File: src/rtl/unsign_div_bcd_serializer.sv
// Accepts one Quotient/Remainder pair, converts both to BCD with a sequential
// double-dabble engine, then emits decimal digits MS-first, quotient before remainder.
module unsign_div_bcd_serializer #(
    parameter int INPUT_BIT_WIDTH = 8,
    parameter int DIGITS          = 3
) (
    input  logic                       Clk,
    input  logic                       Reset,
    input  logic                       InValid,
    output logic                       InReady,
    input  logic [INPUT_BIT_WIDTH-1:0] Quotient,
    input  logic [INPUT_BIT_WIDTH-1:0] Remainder,
    output logic                       DigitValid,
    input  logic                       DigitReady,
    output logic [3:0]                 Digit,
    output logic                       DigitIsRemainder,
    output logic                       DigitLast,
    output logic                       Busy
);

    localparam int CW = $clog2(INPUT_BIT_WIDTH + 1);
    localparam int PW = (DIGITS > 1) ? $clog2(DIGITS) : 1;
    localparam int BW = 4 * DIGITS;

    typedef enum logic [1:0] {
        IDLE,
        CONV,
        EMIT_Q,
        EMIT_R
    } state_t;

    state_t state, state_next;

    logic [INPUT_BIT_WIDTH-1:0] q_bin, r_bin;
    logic [BW-1:0]              q_bcd, r_bcd;
    logic [BW-1:0]              q_shift, r_shift;
    logic [CW-1:0]              cnt;
    logic [PW-1:0]              ptr;
    logic                       conv_done;
    logic                       ptr_zero;

    // One double-dabble iteration: correct every nibble >= 5, then shift in the next bit.
    function automatic logic [BW-1:0] dabble(input logic [BW-1:0] bcd, input logic in_bit);
        logic [BW-1:0] adj;
        adj = bcd;
        for (int unsigned i = 0; i < DIGITS; i++) begin
            if (adj[4*i +: 4] >= 4'd5) adj[4*i +: 4] = adj[4*i +: 4] + 4'd3;
        end
        return {adj[BW-2:0], in_bit};
    endfunction

    function automatic logic [PW-1:0] top_digit(input logic [BW-1:0] bcd);
        logic [PW-1:0] p;
        p = '0;
        for (int unsigned i = 0; i < DIGITS; i++) begin
            if (bcd[4*i +: 4] != 4'd0) p = PW'(i);
        end
        return p;
    endfunction

    assign q_shift   = dabble(q_bcd, q_bin[INPUT_BIT_WIDTH-1]);
    assign r_shift   = dabble(r_bcd, r_bin[INPUT_BIT_WIDTH-1]);
    assign conv_done = (cnt == CW'(INPUT_BIT_WIDTH - 1));
    assign ptr_zero  = (ptr == '0);

    always_ff @(posedge Clk) begin
        if (Reset) state <= IDLE;
        else       state <= state_next;
    end

    always_comb begin
        state_next = state;
        case (state)
            IDLE:    if (InValid) state_next = CONV;
            CONV:    if (conv_done) state_next = EMIT_Q;
            EMIT_Q:  if (DigitReady && ptr_zero) state_next = EMIT_R;
            EMIT_R:  if (DigitReady && ptr_zero) state_next = IDLE;
            default: state_next = IDLE;
        endcase
    end

    always_ff @(posedge Clk) begin
        if (Reset) begin
            q_bin <= '0;
            r_bin <= '0;
            q_bcd <= '0;
            r_bcd <= '0;
            cnt   <= '0;
            ptr   <= '0;
        end else begin
            case (state)
                IDLE: begin
                    if (InValid) begin
                        q_bin <= Quotient;
                        r_bin <= Remainder;
                        q_bcd <= '0;
                        r_bcd <= '0;
                        cnt   <= '0;
                    end
                end
                CONV: begin
                    q_bin <= q_bin << 1;
                    r_bin <= r_bin << 1;
                    q_bcd <= q_shift;
                    r_bcd <= r_shift;
                    cnt   <= cnt + 1'b1;
                    // Pointer is seeded from the post-shift value so EMIT_Q starts on its MS digit.
                    if (conv_done) ptr <= top_digit(q_shift);
                end
                EMIT_Q: begin
                    if (DigitReady) begin
                        if (ptr_zero) ptr <= top_digit(r_bcd);
                        else          ptr <= ptr - 1'b1;
                    end
                end
                EMIT_R: begin
                    if (DigitReady && !ptr_zero) ptr <= ptr - 1'b1;
                end
                default: ;
            endcase
        end
    end

    always_comb begin
        Digit = '0;
        case (state)
            EMIT_Q:  Digit = q_bcd[{ptr, 2'b00} +: 4];
            EMIT_R:  Digit = r_bcd[{ptr, 2'b00} +: 4];
            default: Digit = '0;
        endcase
    end

    assign InReady          = (state == IDLE);
    assign Busy             = (state != IDLE);
    assign DigitValid       = (state == EMIT_Q) || (state == EMIT_R);
    assign DigitIsRemainder = (state == EMIT_R);
    assign DigitLast        = (state == EMIT_R) && ptr_zero;

endmodule

File: config.mk
export PLATFORM = asap7
export DESIGN_NAME = unsign_div_bcd_serializer
export DESIGN_NICKNAME = d
export VERILOG_FILES = /design/src/rtl/unsign_div_bcd_serializer.sv
export SDC_FILE = /design/constraint.sdc
export NUM_CORES = 1
export LEC_CHECK = 0
export BUFFER_PORTS_ARGS = -buffer_cell BUFx2_ASAP7_75t_R
export CAP_MARGIN = 20
export CORE_UTILIZATION = 35
export CORNER = BC
export DETAILED_ROUTE_END_ITERATION = 6
export GPL_TIMING_DRIVEN = 0
export SYNTH_ARGS = -nofsm -noshare
export SYNTH_HDL_FRONTEND = slang
export SYNTH_SLANG_ARGS = --single-unit
File: constraint.sdc
# times in ps, capacitances in fF
create_clock -name Clk -period 313 [get_ports Clk]
set_input_delay 15.65 -clock Clk [delete_from_list [all_inputs] [get_ports Clk]]
set_output_delay 15.65 -clock Clk [all_outputs]
set_load 10 [all_outputs]
File: asap7_excerpts/config.mk
# From asap7/config.mk (excerpt)
# The design's config.mk overrides what is set with ?=.
export DONT_USE_CELLS          = *x1p*_ASAP7* *xp*_ASAP7*
export DONT_USE_CELLS          += SDF* ICG*
export MIN_ROUTING_LAYER       ?= M2
export MIN_CLK_ROUTING_LAYER   ?= M4
export MAX_ROUTING_LAYER       ?= M7
File: asap7_excerpts/tech.lef
# From asap7/lef/asap7_tech_1x_201209.lef (excerpt)
LAYER M2
  TYPE ROUTING ;
  DIRECTION HORIZONTAL ;
  WIDTH 0.018 ;
  PITCH 0.045 0.036 ;
END M2
LAYER M3
  TYPE ROUTING ;
  DIRECTION VERTICAL ;
  PITCH 0.036 ;
  WIDTH 0.018 ;
END M3
LAYER M4
  TYPE ROUTING ;
  DIRECTION HORIZONTAL ;
  PITCH 0.048 ;
  WIDTH 0.024 ;
END M4
LAYER M5
  TYPE ROUTING ;
  DIRECTION VERTICAL ;
  PITCH 0.048 ;
  WIDTH 0.024 ;
END M5
LAYER M6
  TYPE ROUTING ;
  DIRECTION HORIZONTAL ;
  PITCH 0.064 ;
  WIDTH 0.032 ;
END M6
LAYER M7
  TYPE ROUTING ;
  DIRECTION VERTICAL ;
  PITCH 0.064 ;
  WIDTH 0.032 ;
  TYPE ROUTING ;
  DIRECTION VERTICAL ;
END M7
# From asap7/lef/asap7sc7p5t_28_R_1x_220121a.lef (excerpt)
SITE asap7sc7p5t
  CLASS CORE ;
  SIZE 0.054 BY 0.270 ;
END asap7sc7p5t
File: asap7_excerpts/setRC.tcl
# From asap7/setRC.tcl (excerpt)
# kohm/um and fF/um, for estimates until the routed wires are extracted.
set_layer_rc -layer M2 -resistance 4.62311E-02 -capacitance 1.84542E-01
set_layer_rc -layer M3 -resistance 3.63251E-02 -capacitance 1.53955E-01
set_layer_rc -layer M4 -resistance 2.03083E-02 -capacitance 1.89434E-01
set_layer_rc -layer M5 -resistance 1.93005E-02 -capacitance 1.71593E-01
set_layer_rc -layer M6 -resistance 1.18619E-02 -capacitance 1.76146E-01
set_layer_rc -layer M7 -resistance 1.25311E-02 -capacitance 1.47030E-01
set_wire_rc -signal -resistance 3.23151E-02 -capacitance 1.73323E-01
set_wire_rc -clock -resistance 5.13971E-02 -capacitance 1.44549E-01
File: asap7_excerpts/cells.lib
/* An excerpt, not the whole library; the values are those that the flow read. It holds, for a
   selection of cell families, the type with the most total area after synthesis of run 1. Some
   cells of the worst setup path after layout of run 1 are included. Some of that path's arcs have
   their delay table, with only the index points near the path's slews and loads. Where several
   tables fit an arc's edges, the slowest sets its delay; tables that set no delay on this path are
   left out. All files have the units and conditions of the first. Other cells, attributes and
   tables are omitted. */
/* asap7/lib/NLDM/asap7sc7p5t_AO_RVT_FF_nldm_211120.lib.gz */
library (asap7sc7p5t_AO_RVT_FF_nldm_211120) {
  delay_model : table_lookup;
  capacitive_load_unit (1,ff);
  leakage_power_unit : "1pW";
  time_unit : "1ps";
  voltage_unit : "1V";
  nom_temperature : 0;
  nom_voltage : 0.77;
  operating_conditions (PVT_0P77V_0C) {
    process : 1;
    temperature : 0;
    voltage : 0.77;
  }
  lu_table_template (delay_template_7x7_x1) {
    variable_1 : input_net_transition;
    variable_2 : total_output_net_capacitance;
  }
  cell (AO21x1_ASAP7_75t_R) {
    area : 0.08748;
    leakage_power () {
      value : 82.0151;
    }
    pin (Y) {
      direction : output;
      function : "(A1 * A2) + (B)";
    }
    pin (A1) {
      direction : input;
      capacitance : 0.620008;
    }
    pin (A2) {
      direction : input;
      capacitance : 0.634173;
    }
    pin (B) {
      direction : input;
      capacitance : 0.634463;
    }
  }
  cell (AO32x1_ASAP7_75t_R) {
    area : 0.11664;
    pin (Y) {
      direction : output;
      function : "(A1 * A2 * A3) + (B1 * B2)";
      timing () {
        related_pin : "A3";
        timing_sense : positive_unate;
        timing_type : combinational;
        when : "(A1 * A2 * !B1 * !B2)";
        cell_rise (delay_template_7x7_x1) {
          index_1 ("5, 10");
          index_2 ("0.72, 1.44");
          values ( \
            "17.1115, 19.6371", \
            "17.8374, 20.3667" \
          );
        }
      }
    }
    pin (A1) {
      direction : input;
      capacitance : 0.555933;
    }
    pin (A2) {
      direction : input;
      capacitance : 0.469737;
    }
    pin (A3) {
      direction : input;
      capacitance : 0.517448;
    }
    pin (B1) {
      direction : input;
      capacitance : 0.485909;
    }
    pin (B2) {
      direction : input;
      capacitance : 0.443089;
    }
  }
}
/* asap7/lib/NLDM/asap7sc7p5t_INVBUF_RVT_FF_nldm_220122.lib.gz */
library (asap7sc7p5t_INVBUF_RVT_FF_nldm_211120) {
  lu_table_template (delay_template_7x7_x1) {
    variable_1 : input_net_transition;
    variable_2 : total_output_net_capacitance;
  }
  cell (BUFx2_ASAP7_75t_R) {
    area : 0.0729;
    leakage_power () {
      value : 86.9786;
    }
    pin (Y) {
      direction : output;
      function : "A";
    }
    pin (A) {
      direction : input;
      capacitance : 0.577042;
    }
  }
  cell (BUFx3_ASAP7_75t_R) {
    area : 0.08748;
    pin (Y) {
      direction : output;
      function : "A";
      timing () {
        related_pin : "A";
        timing_sense : positive_unate;
        timing_type : combinational;
        cell_fall (delay_template_7x7_x1) {
          index_1 ("5, 10");
          index_2 ("2.88, 5.76, 11.52");
          values ( \
            "13.7857, 16.5021, 21.2998", \
            "15.4008, 18.1104, 22.91" \
          );
        }
      }
    }
    pin (A) {
      direction : input;
      capacitance : 0.693513;
    }
  }
  cell (INVx2_ASAP7_75t_R) {
    area : 0.05832;
    pin (Y) {
      direction : output;
      function : "!A";
      timing () {
        related_pin : "A";
        timing_sense : negative_unate;
        timing_type : combinational;
        cell_fall (delay_template_7x7_x1) {
          index_1 ("10, 20");
          index_2 ("1.44, 2.88");
          values ( \
            "5.5889, 7.70026", \
            "7.02784, 9.84565" \
          );
        }
      }
    }
    pin (A) {
      direction : input;
      capacitance : 1.32045;
    }
  }
}
/* asap7/lib/NLDM/asap7sc7p5t_OA_RVT_FF_nldm_211120.lib.gz */
library (asap7sc7p5t_OA_RVT_FF_nldm_211120) {
  lu_table_template (delay_template_7x7_x1) {
    variable_1 : input_net_transition;
    variable_2 : total_output_net_capacitance;
  }
  cell (OA211x2_ASAP7_75t_R) {
    area : 0.11664;
    leakage_power () {
      value : 109.87;
    }
    pin (Y) {
      direction : output;
      function : "(A1 * B * C) + (A2 * B * C)";
    }
    pin (A1) {
      direction : input;
      capacitance : 0.541166;
    }
    pin (A2) {
      direction : input;
      capacitance : 0.570419;
    }
    pin (B) {
      direction : input;
      capacitance : 0.437017;
    }
    pin (C) {
      direction : input;
      capacitance : 0.447261;
    }
  }
  cell (OA21x2_ASAP7_75t_R) {
    area : 0.10206;
    pin (Y) {
      direction : output;
      function : "(A1 * B) + (A2 * B)";
      timing () {
        related_pin : "B";
        timing_sense : positive_unate;
        timing_type : combinational;
        when : "(A1 * !A2)";
        cell_rise (delay_template_7x7_x1) {
          index_1 ("5, 10, 20, 40");
          index_2 ("1.44, 2.88");
          values ( \
            "16.2206, 18.7715", \
            "17.1387, 19.688", \
            "18.9316, 21.4773", \
            "21.713, 24.3251" \
          );
        }
      }
    }
    pin (A1) {
      direction : input;
      capacitance : 0.618357;
    }
    pin (A2) {
      direction : input;
      capacitance : 0.64849;
    }
    pin (B) {
      direction : input;
      capacitance : 0.636321;
    }
  }
}
/* asap7/lib/NLDM/asap7sc7p5t_SIMPLE_RVT_FF_nldm_211120.lib.gz */
library (asap7sc7p5t_SIMPLE_RVT_FF_nldm_250407) {
  lu_table_template (delay_template_7x7) {
    variable_1 : input_net_transition;
    variable_2 : total_output_net_capacitance;
  }
  cell (NAND2x1_ASAP7_75t_R) {
    area : 0.08748;
    cell_leakage_power : 73.0228;
    leakage_power () {
      value : 73.0228;
    }
    pin (Y) {
      direction : output;
      function : "(!A) + (!B)";
      timing () {
        related_pin : "A";
        timing_sense : negative_unate;
        timing_type : combinational;
        cell_rise (delay_template_7x7) {
          index_1 ("20, 40, 80");
          index_2 ("0.72, 1.44, 2.88");
          values ( \
            "12.2943, 14.6909, 18.764", \
            "16.4925, 19.5726, 24.8797", \
            "22.6271, 26.6672, 33.6571" \
          );
        }
      }
    }
    pin (A) {
      direction : input;
      capacitance : 1.07898;
    }
    pin (B) {
      direction : input;
      capacitance : 1.08055;
    }
  }
}
/* asap7/lib/NLDM/asap7sc7p5t_SEQ_RVT_FF_nldm_220123.lib */
library (asap7sc7p5t_SEQ_RVT_FF_nldm_220123) {
  lu_table_template (delay_template_7x7) {
    variable_1 : input_net_transition;
    variable_2 : total_output_net_capacitance;
  }
  cell (DFFHQNx1_ASAP7_75t_R) {
    area : 0.2916;
    leakage_power () {
      value : 150.698;
    }
    pin (QN) {
      direction : output;
      function : "IQN";
      timing () {
        related_pin : "CLK";
        timing_sense : non_unate;
        timing_type : rising_edge;
        cell_rise (delay_template_7x7) {
          index_1 ("10, 20, 40");
          index_2 ("0.72, 1.44, 2.88");
          values ( \
            "35.3278, 38.6193, 44.0722", \
            "37.8917, 41.225, 46.6707", \
            "41.5975, 44.9369, 50.3807" \
          );
        }
      }
    }
    pin (CLK) {
      direction : input;
      capacitance : 0.52201;
    }
    pin (D) {
      direction : input;
      capacitance : 0.62135;
    }
    ff (IQN,IQNN) {
      clocked_on : "CLK";
      next_state : "!D";
    }
  }
}
The excerpt's cells in the synthesized netlist of run 1

Instances and area:

| library cell                  | number | area (sq um) |
|---|---|---|
| DFFHQNx1                      | 48     | 13.997 |
| OA211x2                       | 29     | 3.383 |
| NAND2x1                       | 33     | 2.887 |
| AO21x1                        | 31     | 2.712 |
| BUFx2                         | 27     | 1.968 |
| AO32x1                        | 12     | 1.400 |
| OA21x2                        | 13     | 1.327 |
| BUFx3                         | 8      | 0.700 |
| INVx2                         | 2      | 0.117 |
| types not in the excerpt (23) | 157    | 16.432 |
| all cells                     | 360    | 44.921 |

Worst setup path after layout of run 1, arc by arc

Loads are pin plus wire capacitance. Wire resistance can move a delay away from a plain table lookup.

Kind: flip-flop to output port
Clock arrival at the launching flip-flop: 42.7 ps

Arc by arc:

| library cell | arc       | edges        | input wire delay (ps) | slew at the input (ps) | fanout | output load (fF) | arc delay (ps) |
|---|---|---|---|---|---|---|---|
| DFFHQNx1     | CLK to QN | rise to rise | 0.0                   | 20.3                   | 1      | 1.43             | 41.2 |
| BUFx6f       | A to Y    | rise to rise | 0.1                   | 17.2                   | 7      | 9.13             | 17.6 |
| INVx2        | A to Y    | rise to fall | 1.1                   | 13.6                   | 2      | 1.36             | 6.0 |
| BUFx3        | A to Y    | fall to fall | 0.1                   | 6.8                    | 10     | 8.49             | 18.6 |
| BUFx2        | A to Y    | fall to fall | 1.7                   | 19.2                   | 10     | 8.78             | 27.0 |
| NAND2x1      | A to Y    | fall to rise | 1.2                   | 26.6                   | 1      | 0.68             | 13.5 |
| OA21x2       | B to Y    | rise to rise | 0.0                   | 13.7                   | 1      | 0.84             | 16.7 |
| AO32x1       | A3 to Y   | rise to rise | 0.1                   | 7.4                    | 1      | 1.15             | 18.9 |
| BUFx2        | A to Y    | rise to rise | 0.2                   | 12.4                   | 1      | 10.12            | 26.7 |

Arrival: 234.5 ps
Required time: 297.3 ps
Setup slack: 62.9 ps

==> results of run 1 <==
worst max-delay path by stage:
stage,start,cells after the start,to
2_1_floorplan,state[1],5,Digit[2]
3_3_place_gp,state[0],8,Digit[1]
3_5_place_dp,state[0],8,Digit[1]
4_1_cts,state[0],8,Digit[1]
5_1_grt,state[0],8,Digit[1]
6_report,state[0],8,Digit[1]
layout make-up:
type	instances	area (um2)
plain buffers	37	2.960
fillers	626	73.24
flip-flops and latches	48	14.00
well taps	82	2.391
repair buffers	44	3.208
inverters	27	1.254
multi-input cells	248	26.71
clock buffers	7	1.181
Yosys cell counts (all sizes together):
master	n	share of area
AND2	18	0.035
AND4	11	0.025
OA31	1	0.0049
NAND2	34	0.068
DFFHQN	48	0.31
AOI221	1	0.0045
AOI211	15	0.058
OA22	2	0.0065
OR5	1	0.0026
AND3	6	0.012
OAI22	4	0.013
AOI21	10	0.026
AO221	2	0.0065
NOR2	13	0.027
INV	27	0.028
OAI21	20	0.052
OA211	29	0.075
OR3	6	0.012
XNOR2	5	0.018
AO21	31	0.060
OA21	13	0.030
OR4	2	0.0045
AO32	12	0.031
OR2	11	0.021
AND5	1	0.0026
BUF	37	0.066
worst min-delay path, delay by kind of cell:
| kind | cells | cell delay [ps] |
|---|---|---|
| AND/OR/NAND/NOR | 1 | 13 |
| buffers and inverters | 1 | 15 |
| AO/OA/AOI/OAI | 1 | 18 |
through the flow:
stage | util | area, um2 | std cells
detailed placement | 0.3950 | 49.35 | 470
CTS | 0.4138 | 51.70 | 493
floorplan | - | 44.92 | 360
global placement | 0.3950 | 49.35 | 470
finish | 0.4138 | 51.70 | 493
global route | 0.4138 | 51.70 | 493
kinds of logic after synthesis:
group / Yosys count
and+or+nand+nor: 103
buffers and inverters: 64
DFF: 48
AOI/OAI and AO/OA: 140
xor gates and xnor gates: 5
power groups by stage:
| stage | clock, uW | combinational [uW] | sequential, uW |
|---|---|---|---|
| floorplan | 0 | 196 | 281 |
| finish | 179 | 240 | 274 |
| CTS | 182 | 240 | 274 |
| detailed placement | 0 | 235 | 283 |
| global placement | 0 | 234 | 283 |
| global route | 188 | 249 | 275 |
flip-flops by register name, indices dropped and copies added, names as in the netlist:
signal	count
q_bin	8
r_bin	8
ptr	2
q_bcd	12
cnt	4
state	2
r_bcd	12
metal layers:
layer / vias up / track usage / wire [um]
M2: 1875 / 0.1687 / 422
M4: 44 / 0.01454 / 61
M3: 174 / 0.1423 / 494
M5: 0 / 0.02505 / 46
M6: 0 / 0 / 0
M1: 1381 / - / -
M7: - / 0 / 0
==> metrics.cfg, run 1 <==
[global_route]
grt_overflow=0
grt_max_degree=15
grt_pass1_vias=3301
grt_usage=0.07188
grt_pass1_wl_mm=1.637

[synthesis]
synth-simple-area-share=0.2087
ys_ff_latch=48
synth_comb_area_leader=compound AO/OA/AOI/OAI gates
synthAdderAreaFrac=0
synth_xor_area_frac=0.01785
ys_seq_area_frac=0.3116
syn_inst=360
syn_area_um2=44.92
syn_avg_cell_area_um2=0.1248
ys_types=32
syn_nets=380
synth_compound_area_frac=0.3681
yosysWarnings=1

[timing]
layout_min_cycle_time_ps=250.1
fin_tns_setup_ps=0
tightest_slew_ps=54.28
finClkSkew_ps=2.766
post-route-period-util=0.7992
fin_ws_ps=62.86
slew_viol_final=0
max_freq_mhz=3998
finalSetupViolCount=0
relSlewSlack=0.8304
hold_viol_final=0
timing.hold.ws_ps=3.303
rsz0062_at_grt=false

[setup_path]
critical_path.startpoint_type=register
critPathMaxFanout=10
crit_slowest_cell=DFFHQNx1
worstPathCellList=BUFx6f -> INVx2 -> BUFx3 -> BUFx2 -> NAND2x1 -> OA21x2 -> AO32x1 -> BUFx2
critical_path.reg2reg.startpoint=state[0]
cpPeakStageDelay_ps=41
critical_path_buf_inv_count=5
r2r_end=r_bcd[7]
r2r_setup_slack_ps=135
worstSetupPathType=reg -> out
cp.required_ps=297
worst_r2r_path_depth=7
worstSetupEndpointType=output port
path_common_cell=BUFx2
cp_top_family=buffers and inverters
arrival_ps=234

[finish]
final_cell_mix=71 x BUFx2, 48 x DFFHQNx1, 33 x NAND2x1, 31 x AO21x1, 29 x OA211x2
n_antenna_cell=0
nets=431
drive_above_1_share=0.4185
area_growth_pct=15.09
final_common_cell=BUFx2

[placement]
io_buffer_count=28
dp_slack_ps=113.7
gp_congestion=0.5674
dpl.hpwl_um=732.6

[floorplanning]
coreArea_um2=124.9
die_w_um=13.33
die_height_um=13.33
dieArea_um2=177.6
rows=41
initial_core_util=0.3596
ioPinCount=29

[hold_path]
hold_class=in -> reg
hold_end=r_bin[0]
whs_path_depth=3
worstHoldStart=InValid

[power]
seq_power_share=0.395
total_power_uw=692.7
combPwrFrac=0.346
p_clk_frac=0.259
swShare=0.3381
p_switching_uw=234.2
peakVddDrop_mv=4.802
power.leakage_uw=0.03186
internal_power_uw=458.4
powerDensity_mw_per_mm2=13400

[flow_run]
maxCapViolations=0

[routing]
antenna_left=0
viasPerCell=7.047
wirelength_mm=1.024
route.detailed.drc=0
drt-initial-drc-count=81
vias=3474
wl_per_cell_um=2.077
dr.pass1.iters=4

[clocking]
postCtsSetupBuffers=0
cts_root_buf=BUFx4
clk_pin_slew_ps=21
cts_buffers=5
clk_latency_ps=44
ctsResizeCount=0
cts_max_level=2
cts-hold-fix-buffers=16
clockBufferDepth=2
tritoncts=built
numClockSinks=48

[outcome]
outcome=complete, no violations

(Power assumes the default switching activity.)
==> run 2: changes to the inputs <==
==> constraint.sdc (replaced) <==
# times in ps, capacitances in fF
create_clock -name Clk -period 210 [get_ports Clk]
set_input_delay 10.5 -clock Clk [delete_from_list [all_inputs] [get_ports Clk]]
set_output_delay 10.5 -clock Clk [all_outputs]
set_load 10 [all_outputs]
==> metrics.cfg, run 2 (same netlist as run 1, synthesis figures left out) <==
[setup_path]
cp.required_ps=200
worst_r2r_path_depth=7
critical_path.reg2reg.startpoint=state[1]
critical_path.startpoint_type=register
r2r_end=r_bin[3]
worstSetupPathType=reg -> out
critPathMaxFanout=5
arrival_ps=205
worstSetupEndpointType=output port
r2r_setup_slack_ps=21

[finish]
drive_above_1_share=0.4416
top_regs=q_bcd: 12 flops, r_bcd: 12 flops
n_antenna_cell=0
seqCellArea_um2=14.00
fin_area_um2=53.90
nFillCells=633
area_growth_pct=19.99
nets=448
final_common_cell=BUFx2
multi_input_comb_area_um2=26.71
finalNonFillerCells=510
utilization=0.4314
final_cell_mix=73 x BUFx2, 48 x DFFHQNx1, 33 x NAND2x1, 31 x AO21x1, 29 x OA211x2

[timing]
slew_viol_final=0
timing.hold.ws_ps=-0.4775
finClkSkew_ps=3.233
fin_ws_ps=-5.565
tightest_slew_ps=53.67
post-route-period-util=1.027
max_freq_mhz=4639
hold_viol_final=1
rsz0062_at_grt=true
relSlewSlack=0.8323
layout_min_cycle_time_ps=215.6
finalSetupViolCount=4

[placement]
io_buffer_count=28
dp.cells=470
dpl.hpwl_um=732.6
gp_congestion=0.5674
placed_area_um2=49.35
dp_slack_ps=15.87

[routing]
dr.pass1.iters=3
drt-initial-drc-count=98
drt-m2-wl_um=432
wl_per_cell_um=2.067
wirelength_mm=1.054
vias=3543
viasPerCell=6.947
antenna_left=0
route.detailed.drc=0
m4_length_um=61
wl_m3_um=517
top_layer=M5

[global_route]
grt_usage=0.07411
grt_pass1_vias=3411
grt_pass1_wl_mm=1.686
grt_overflow=0
grt_max_degree=15

[clocking]
tritoncts=built
cts_root_buf=BUFx4
numClockSinks=48
clk_pin_slew_ps=22
clockBufferDepth=2
cts_max_level=2
clk_latency_ps=44
cts_buffers=5

[floorplanning]
initial_core_util=0.3596
ioPinCount=29
die_height_um=13.33
die_w_um=13.33
dieArea_um2=177.6
coreArea_um2=124.9
rows=41

[outcome]
violations=negative hold slack, negative setup slack
outcome=finished with violations

[hold_path]
hold_class=in -> reg
worstHoldStart=Reset
hold_end=q_bin[3]
whs_path_depth=3

[flow_run]
maxCapViolations=0

[power]
peakVddDrop_mv=7.178
power.leakage_uw=0.03468
powerDensity_mw_per_mm2=19950

run 2: cell types whose count changed in the layout (fill, tap and decap cells not counted):
cell | previous run | this run
BUFx3 | 8 | 13
BUFx2 | 71 | 73
INVx2 | 2 | 1
BUFx6f | 2 | 11
BUFx12f | 0 | 1
INVx5 | 0 | 1
run 2: worst max-delay path by stage:
stage | start | to | slack [ps]
4_1_cts | ptr[1] | Digit[1] | -5
6_report | ptr[1] | Digit[1] | -6
5_1_grt | ptr[1] | Digit[1] | -11
2_1_floorplan | state[1] | Digit[2] | 26
3_3_place_gp | state[0] | Digit[1] | 16
3_5_place_dp | state[0] | Digit[1] | 16
run 2: critical path, stage by stage, from the launching register on:
cell	delay [ps]
DFFHQNx1	50
BUFx6f	20
NAND2x1	6
OA211x2	26
AO21x1	16
AO32x1	24
BUFx6f	18
run 2: per-stage QoR:
step	total power, uW	setup TNS, ps
detailed placement	771.8	0
CTS	1076	-20.97
global route	1105	-41.28
finish	1076	-20.65
floorplan	712.1	0
global placement	771.0	0
run 2: layout make-up:
type	count	area share
plain buffers	36	0.06194
flip-flops and latches	48	0.2597
multi-input cells	248	0.4955
well taps	82	0.04436
repair buffers	62	0.09251
inverters	27	0.02407
clock buffers	7	0.02191
run 2: what timing repair did:
action | in CTS | in global routing
endpoints found under the setup margin | 4 | 4
gates cloned | 1 | 0
pin swaps | 1 | 0
gates resized for setup | 29 | 2
hold buffers | 26 | 0
setup buffers | 7 | 0
endpoints found under the hold margin | 16 | 0
run 2: power by group:
part | leakage (uW) | switching (uW) | internal, uW | total [uW]
registers | 0.00784 | 20.4 | 388 | 408
logic | 0.0258 | 225 | 175 | 399
clock network | 0.00107 | 116 | 153 | 268
total | 0.0347 | 361 | 715 | 1080
run 2: per-layer routing:
| layer | GRT usage | vias up |
|---|---|---|
| M7 | 0 | - |
| M1 | - | 1415 |
| M2 | 0.1718 | 1913 |
| M3 | 0.1492 | 175 |
| M6 | 0 | 0 |
| M5 | 0.02551 | 0 |
| M4 | 0.01454 | 40 |
